[src/rtl/riscblade_pkg.sv]
// Shared riscblade definitions: datapath widths, opcode field and constants,
// fetch sequencer states and the instruction/PC buffer entry.
package riscblade_pkg;

  localparam int INSTR_W = 16;
  localparam int PC_W    = 16;
  localparam logic [PC_W-1:0] RESET_VECTOR = 16'h0000;

  localparam int OP_MSB = 15;
  localparam int OP_LSB = 12;

  localparam logic [3:0] OP_ADD    = 4'b0000;
  localparam logic [3:0] OP_SUB    = 4'b1000;
  localparam logic [3:0] OP_ADDI   = 4'b0001;
  localparam logic [3:0] OP_LW     = 4'b1001;
  localparam logic [3:0] OP_SW_LO  = 4'b0010;
  localparam logic [3:0] OP_SW_HI  = 4'b1010;
  localparam logic [3:0] OP_BR_LO  = 4'b0011;
  localparam logic [3:0] OP_BR_HI  = 4'b1011;
  localparam logic [3:0] OP_JAL_LO = 4'b0100;
  localparam logic [3:0] OP_JAL_HI = 4'b1100;

  typedef enum logic [1:0] {
    FETCH_IDLE,
    FETCH_REQ,
    FETCH_WAIT
  } fetch_state_t;

  typedef struct packed {
    logic [PC_W-1:0]    pc;
    logic [INSTR_W-1:0] instr;
  } fetch_entry_t;

  function automatic logic [3:0] opcode_of(input logic [INSTR_W-1:0] word);
    return word[OP_MSB:OP_LSB];
  endfunction

endpackage

[src/rtl/fetch_fifo.sv]
// Two-entry instruction/PC buffer; slot0 is always the head so the read side
// is a plain register with no pointer mux.
module fetch_fifo
  import riscblade_pkg::*;
(
  input  logic         CLK,
  input  logic         reset_n,
  input  logic         push,
  input  logic         pop,
  input  logic         flush,
  input  fetch_entry_t din,
  output fetch_entry_t head,
  output logic         full,
  output logic         empty,
  output logic [1:0]   count
);

  fetch_entry_t slot0;
  fetch_entry_t slot1;
  logic [1:0]   cnt;
  logic         do_push;
  logic         do_pop;

  assign do_pop  = pop && (cnt != 2'd0);
  assign do_push = push && ((cnt != 2'd2) || do_pop);

  // A simultaneous pop and push on a full buffer shifts and refills in one edge.
  always_ff @(posedge CLK or negedge reset_n) begin
    if (!reset_n) begin
      slot0 <= '0;
      slot1 <= '0;
      cnt   <= 2'd0;
    end else if (flush) begin
      cnt <= 2'd0;
    end else begin
      case ({do_push, do_pop})
        2'b10: begin
          if (cnt == 2'd0) slot0 <= din;
          else             slot1 <= din;
          cnt <= cnt + 2'd1;
        end
        2'b01: begin
          slot0 <= slot1;
          cnt   <= cnt - 2'd1;
        end
        2'b11: begin
          if (cnt == 2'd2) begin
            slot0 <= slot1;
            slot1 <= din;
          end else begin
            slot0 <= din;
          end
        end
        default: ;
      endcase
    end
  end

  assign head  = slot0;
  assign full  = (cnt == 2'd2);
  assign empty = (cnt == 2'd0);
  assign count = cnt;

endmodule

[src/rtl/instr_fetch.sv]
// Instruction fetch unit: single-outstanding memory sequencer feeding a 2-entry
// buffer. Define FETCH_BYPASS_EN to present a response in its own rvalid cycle.
module instr_fetch
  import riscblade_pkg::*;
(
  input  logic               CLK,
  input  logic               reset_n,
  output logic               mem_req,
  output logic [PC_W-1:0]    mem_addr,
  input  logic               mem_gnt,
  input  logic               mem_rvalid,
  input  logic [INSTR_W-1:0] mem_rdata,
  output logic               instr_valid,
  input  logic               instr_ready,
  output logic [INSTR_W-1:0] instr,
  output logic [3:0]         op,
  output logic [PC_W-1:0]    pc_out,
  input  logic               branch_taken,
  input  logic [PC_W-1:0]    branch_target
);

  fetch_state_t    state;
  logic [PC_W-1:0] pc;
  logic            discard;
  logic            req_q;
  logic [PC_W-1:0] addr_q;

  fetch_entry_t    fifo_din;
  fetch_entry_t    fifo_head;
  logic            fifo_push;
  logic            fifo_pop;
  logic            fifo_full;
  logic            fifo_empty;
  logic [1:0]      fifo_count;
  logic [1:0]      count_next;
  logic            space_ok;
  logic            resp_live;
  logic            bypass_hit;
  logic            bypass_take;

  // addr_q is held from issue until the response returns, so it is the PC of the word.
  assign resp_live   = (state == FETCH_WAIT) && mem_rvalid && !discard;
  assign bypass_take = bypass_hit && instr_ready && !branch_taken;
  assign fifo_pop    = !fifo_empty && instr_ready && !branch_taken;
  assign fifo_push   = resp_live && !branch_taken && !bypass_take && (!fifo_full || fifo_pop);
  assign fifo_din    = '{pc: addr_q, instr: mem_rdata};
  assign count_next  = fifo_count + {1'b0, fifo_push} - {1'b0, fifo_pop};
  assign space_ok    = (count_next < 2'd2);

  fetch_fifo u_fifo (
    .CLK     (CLK),
    .reset_n (reset_n),
    .push    (fifo_push),
    .pop     (fifo_pop),
    .flush   (branch_taken),
    .din     (fifo_din),
    .head    (fifo_head),
    .full    (fifo_full),
    .empty   (fifo_empty),
    .count   (fifo_count)
  );

  always_ff @(posedge CLK or negedge reset_n) begin
    if (!reset_n) begin
      state   <= FETCH_IDLE;
      pc      <= RESET_VECTOR;
      discard <= 1'b0;
      req_q   <= 1'b0;
      addr_q  <= RESET_VECTOR;
    end else if (branch_taken) begin
      pc <= branch_target;
      case (state)
        // A grant in the redirect cycle still leaves one stale response in flight.
        FETCH_REQ: begin
          if (mem_gnt) begin
            state   <= FETCH_WAIT;
            req_q   <= 1'b0;
            discard <= 1'b1;
          end else begin
            addr_q <= branch_target;
          end
        end
        FETCH_WAIT: begin
          if (mem_rvalid) begin
            state   <= FETCH_REQ;
            req_q   <= 1'b1;
            addr_q  <= branch_target;
            discard <= 1'b0;
          end else begin
            discard <= 1'b1;
          end
        end
        default: begin
          state  <= FETCH_REQ;
          req_q  <= 1'b1;
          addr_q <= branch_target;
        end
      endcase
    end else begin
      case (state)
        FETCH_IDLE: begin
          if (space_ok) begin
            state  <= FETCH_REQ;
            req_q  <= 1'b1;
            addr_q <= pc;
          end
        end
        FETCH_REQ: begin
          if (mem_gnt) begin
            state <= FETCH_WAIT;
            req_q <= 1'b0;
            pc    <= pc + 16'd2;
          end
        end
        FETCH_WAIT: begin
          if (mem_rvalid) begin
            discard <= 1'b0;
            if (space_ok) begin
              state  <= FETCH_REQ;
              req_q  <= 1'b1;
              addr_q <= pc;
            end else begin
              state <= FETCH_IDLE;
            end
          end
        end
        default: state <= FETCH_IDLE;
      endcase
    end
  end

  assign mem_req  = req_q;
  assign mem_addr = addr_q;

`ifdef FETCH_BYPASS_EN
  assign bypass_hit  = resp_live && fifo_empty;
  assign instr_valid = !fifo_empty || bypass_hit;
  assign instr       = bypass_hit ? mem_rdata : fifo_head.instr;
  assign pc_out      = bypass_hit ? addr_q    : fifo_head.pc;
`else
  assign bypass_hit  = 1'b0;
  assign instr_valid = !fifo_empty;
  assign instr       = fifo_head.instr;
  assign pc_out      = fifo_head.pc;
`endif

  assign op = opcode_of(instr);

endmodule

[config.mk]
export PLATFORM = ihp-sg13g2
export DESIGN_NAME = instr_fetch
export DESIGN_NICKNAME = d
export VERILOG_FILES = /design/src/rtl/riscblade_pkg.sv /design/src/rtl/fetch_fifo.sv /design/src/rtl/instr_fetch.sv
export SDC_FILE = /design/constraint.sdc
export NUM_CORES = 1
export LEC_CHECK = 0
export BUFFER_PORTS_ARGS = -buffer_cell sg13g2_buf_1
export CORE_UTILIZATION = 51
export CTS_BUF_LIST = sg13g2_buf_16
export CTS_CLUSTER_DIAMETER = 120
export DETAILED_ROUTE_END_ITERATION = 7
export GPL_ROUTABILITY_DRIVEN = 0
export PLACE_DENSITY = 0.78
export SYNTH_ARGS = -nofsm -noshare
export SYNTH_HDL_FRONTEND = slang
export SYNTH_HIERARCHICAL = 1
export SYNTH_SLANG_ARGS = --single-unit
[constraint.sdc]
create_clock -name CLK -period 1.82 [get_ports CLK]
set_input_delay 0.273 -clock CLK [delete_from_list [all_inputs] [get_ports CLK]]
set_output_delay 0.273 -clock CLK [all_outputs]
set_load 0.05 [all_outputs]
==> impl_results.md <==
- Core area: 17700 um^2
- Parity-gate share of the synthesized area counting xor and xnor cells: 0.0126
- Hold EP: pc[4]
- Yosys reg bits: 102
- Share of the yosys chip area belonging to registers: 0.543
- Total CTS buffers: 17
- Combinational power share: 0.230
- TNS Setup: 0 ns
- Placed inst area: 9770 um^2
- RSZ-0062 raised after global routing: false
- Die footprint: 28700 um^2
- Final std cell area, no fill: 10600 um^2
- Proportion of total power due to net switching: 0.275
- Most common library cell in the layout ignoring fill and taps: sg13g2_buf_1
- Count of vias placed by the detailed router: 3527
- Number of H-tree levels: 4
- Via count of the first global-routing pass: 3730
- Clock Tree Root: sg13g2_buf_16
- Starting density of the core: 0.519
- Endpoint kind of the worst setup timing path: register
- Width of the die: 169 um
- Metal2 Use GR: 0.188
- Area overhead of the layout relative to synthesis: 15.5%
- Reg-to-reg slack, setup: 0.11 ns
- Tapcell Cnt: 0
- Floorplan row count: 35
- Metal3 Resource Use GR: 0.120
- 1st-iter DRT viols: 230
- Main combinational cell family by area after synthesis: multiplexers
- Internal power: 5.64 mW
- Worst setup slack after layout: 0.110 ns
- Maximum fanout along the worst path: 6
- Commonest cells after routing, fill and taps aside: 129 x sg13g2_buf_1, 102 x sg13g2_dfrbpq_1, 99 x sg13g2_mux2_1
- Worst-case vdd ir drop: 3.48 mV
- Global-route wire length before repair: 24600 um
- Cell depth of the worst flop-to-flop path: 9
- Hold Worst Slack: 0.245 ns
- Maximum number of pins on one net before global-route repair: 17
- Multiplexer share of the synthesized area: 0.206
- Clk pin slew, worst setup/hold paths: 0.03 ns
- Endpoints failing setup: 0
- Routed vias/inst: 6.18
- Fraction of final layout cells with drive strength greater than 1: 0.0841
- Number of max-slew violations in the final report: 0
- Main flop type after synthesis: sg13g2_dfrbpq_1
- Worst clock skew: 0.0148 ns
- Combined area of all synthesized cells: 9200 um^2
- Type of element launching the critical path: register
- Number of ports placed on the die boundary: 92
- Cells after synthesis: 427
- Post-DR wirelength/cell: 26.9 um
- Final period utilization: 0.939
- Count of nets left with antenna violations after detail routing: 0
- Die H: 169 um
- Clock insertion delay at the later pin of the skew report: 0.22 ns
- Yosys warns: 4
- Clock Power Share: 0.260
- Synthesized net count: 465
- Relative contribution of sequential cells to total power: 0.510
- Power after layout: 7.78 mW
- Routed wire length: 15400 um
- Cell type with the highest occurrence count on the critical path: sg13g2_nor2_1
- Reg-to-reg critical path endpoint: u_fifo/slot1[4]
- Total overflow reported by the global router: 0
- Maximum clock insertion buffer count: 2
- Total count of hold-check failures in the final report: 0
- DRC Markers: 0
- Outcome: finished, violations left
- Worst EP arrival: 1.81 ns
- Net count, final: 601
- Avg Inst Size Synth: 21.5 um^2
- Max capacitance violation total: 0
- Slew margin rel.: 0.875
- Ordered cell list for the critical path: nor2_1, nand2b_1, nor2_1, nor2b_2, a21oi_2, nor3_2, buf_2, buf_1, mux2_1
- Critical setup path kind: register to register
- Setup slack after placement: 0.110 ns
- Measured slew at the worst slew-check pin: 0.314 ns
- Min Tclk post-route: 1.71 ns
- Number of distinct library cell variants in the gate-level netlist after synthesis: 32
- Cell type of the slowest stage on the worst timing path: sg13g2_dfrbpq_1
- Simple-gate share of the synthesized area: 0.109
- P_leak: 525 nW
- Clock sink count: 102
- HP Start: branch_target[4]
- Number of search-and-repair iterations in the first detailed-routing pass: 4
- Worst min-delay path category: input pin to register
- ANT cells: 0
- Metal4 track demand over resource in global routing: 0.000955
- CTS tree: done
- Total net switching power: 2.14 mW
- Fmax achieved: 0.585 GHz
- CP max stage delay: 0.23 ns
- Power per standard cell area: 732 nW/um^2
- Reg2Reg Launch Point: u_fifo/count[1]
- Synthesized-area fraction occupied by ao, oa, aoi and oai cells: 0.0658
- Hold depth: 3
- Number of antenna violations at the first check in global routing: 0
- Data required, critical path: 1.92 ns
- Port Buffer Count: 91
- Total GRT Usage: 0.0752
- Violated checks: fanout limit
- Top Usage Layer GRT: Metal2
- Pins over their fanout limit: 1
- Post-DP HPWL: 12200 um
- Hold_buf cts: 0
[timing repair]
action                     4_1_cts  5_1_grt
setup buffers                    0        3
resized for setup                0        1
setup endpoints to repair        0       10
[kinds of logic after synthesis]
logic type / after synthesis
AOI/OAI and AO/OA: 59
muxes: 104
and+or+nand+nor: 110
DFF: 102
xor gates and xnor gates: 8
buffers and inverters: 44
[cell usage after synthesis, types with 5 or more instances]
master / n / area [um^2]
sg13g2_nor2b_1: 7 / 63.5
sg13g2_nor2_1: 25 / 181
sg13g2_mux2_1: 99 / 1800
sg13g2_a21oi_1: 12 / 109
sg13g2_inv_1: 16 / 87.1
sg13g2_buf_1: 10 / 72.6
sg13g2_a22oi_1: 18 / 195
sg13g2_buf_8: 11 / 259
sg13g2_nand3b_1: 5 / 63.5
sg13g2_nand2b_1: 5 / 45.4
sg13g2_mux2_2: 5 / 99.8
sg13g2_and2_1: 5 / 45.4
sg13g2_or2_1: 5 / 45.4
sg13g2_o21ai_1: 21 / 191
sg13g2_xnor2_1: 8 / 116
sg13g2_nand2_1: 21 / 152
sg13g2_dfrbpq_1: 102 / 5000
sg13g2_nor3_1: 16 / 145
[sequential cells by signal (all words and copies together), names as in the netlist]
signal / cells
mem_addr: 16
mem_req: 1
state: 2
pc: 16
u_fifo/slot1: 32
u_fifo/head: 32
discard: 1
u_fifo/count: 2
[critical path: cells and delay by family, from the launching register on]
family | cells | cell delay [ns]
muxes | 1 | 0.21
buffers and inverters | 2 | 0.29
DFF | 1 | 0.23
and+or+nand+nor | 5 | 0.79
AOI/OAI and AO/OA | 1 | 0.09
[per-stage QoR]
stage          instances   util
3_5_place_dp         541  0.551
2_1_floorplan        427      -
6_report             571  0.600
4_1_cts              568  0.598
5_1_grt              571  0.600
3_3_place_gp         541  0.551
[area by class of cell]
class / count / area [um^2]
flip-flops and latches: 102 / 5000
fillers: 851 / 7090
inverters: 16 / 87.1
clock inverters: 10 / 54.4
repair buffers: 145 / 1090
clock buffers: 17 / 771
multi-input cells: 281 / 3620
[metal layers]
layer	vias to the layer above	wire length, um
Metal4	0	390
Metal2	1593	7930
Metal1	1877	-
Metal3	57	7070
Metal5	-	0
[how the worst max path moves through the flow]
| stage | from | end | depth (start not counted) |
|---|---|---|---|
| final | u_fifo/count[1] | u_fifo/slot1[4] | 9 |
| after global routing | u_fifo/count[1] | u_fifo/slot1[4] | 9 |
| after CTS | u_fifo/count[1] | u_fifo/slot1[7] | 8 |
| after detailed placement | u_fifo/count[1] | u_fifo/slot1[4] | 8 |
| after global placement | state[1] | u_fifo/head[30] | 8 |
| after floorplan | branch_taken | u_fifo/slot1[16] | 9 |
[power groups by stage]
stage | registers [mW] | logic (mW) | clock network [mW]
global route | 4.04 | 1.92 | 2.13
global placement | 3.99 | 1.78 | 0
CTS | 3.99 | 1.81 | 2.04
finish | 3.97 | 1.79 | 2.02
floorplan | 4.61 | 0.753 | 0
detailed placement | 4.01 | 1.80 | 0
(Power assumes the default switching activity.)
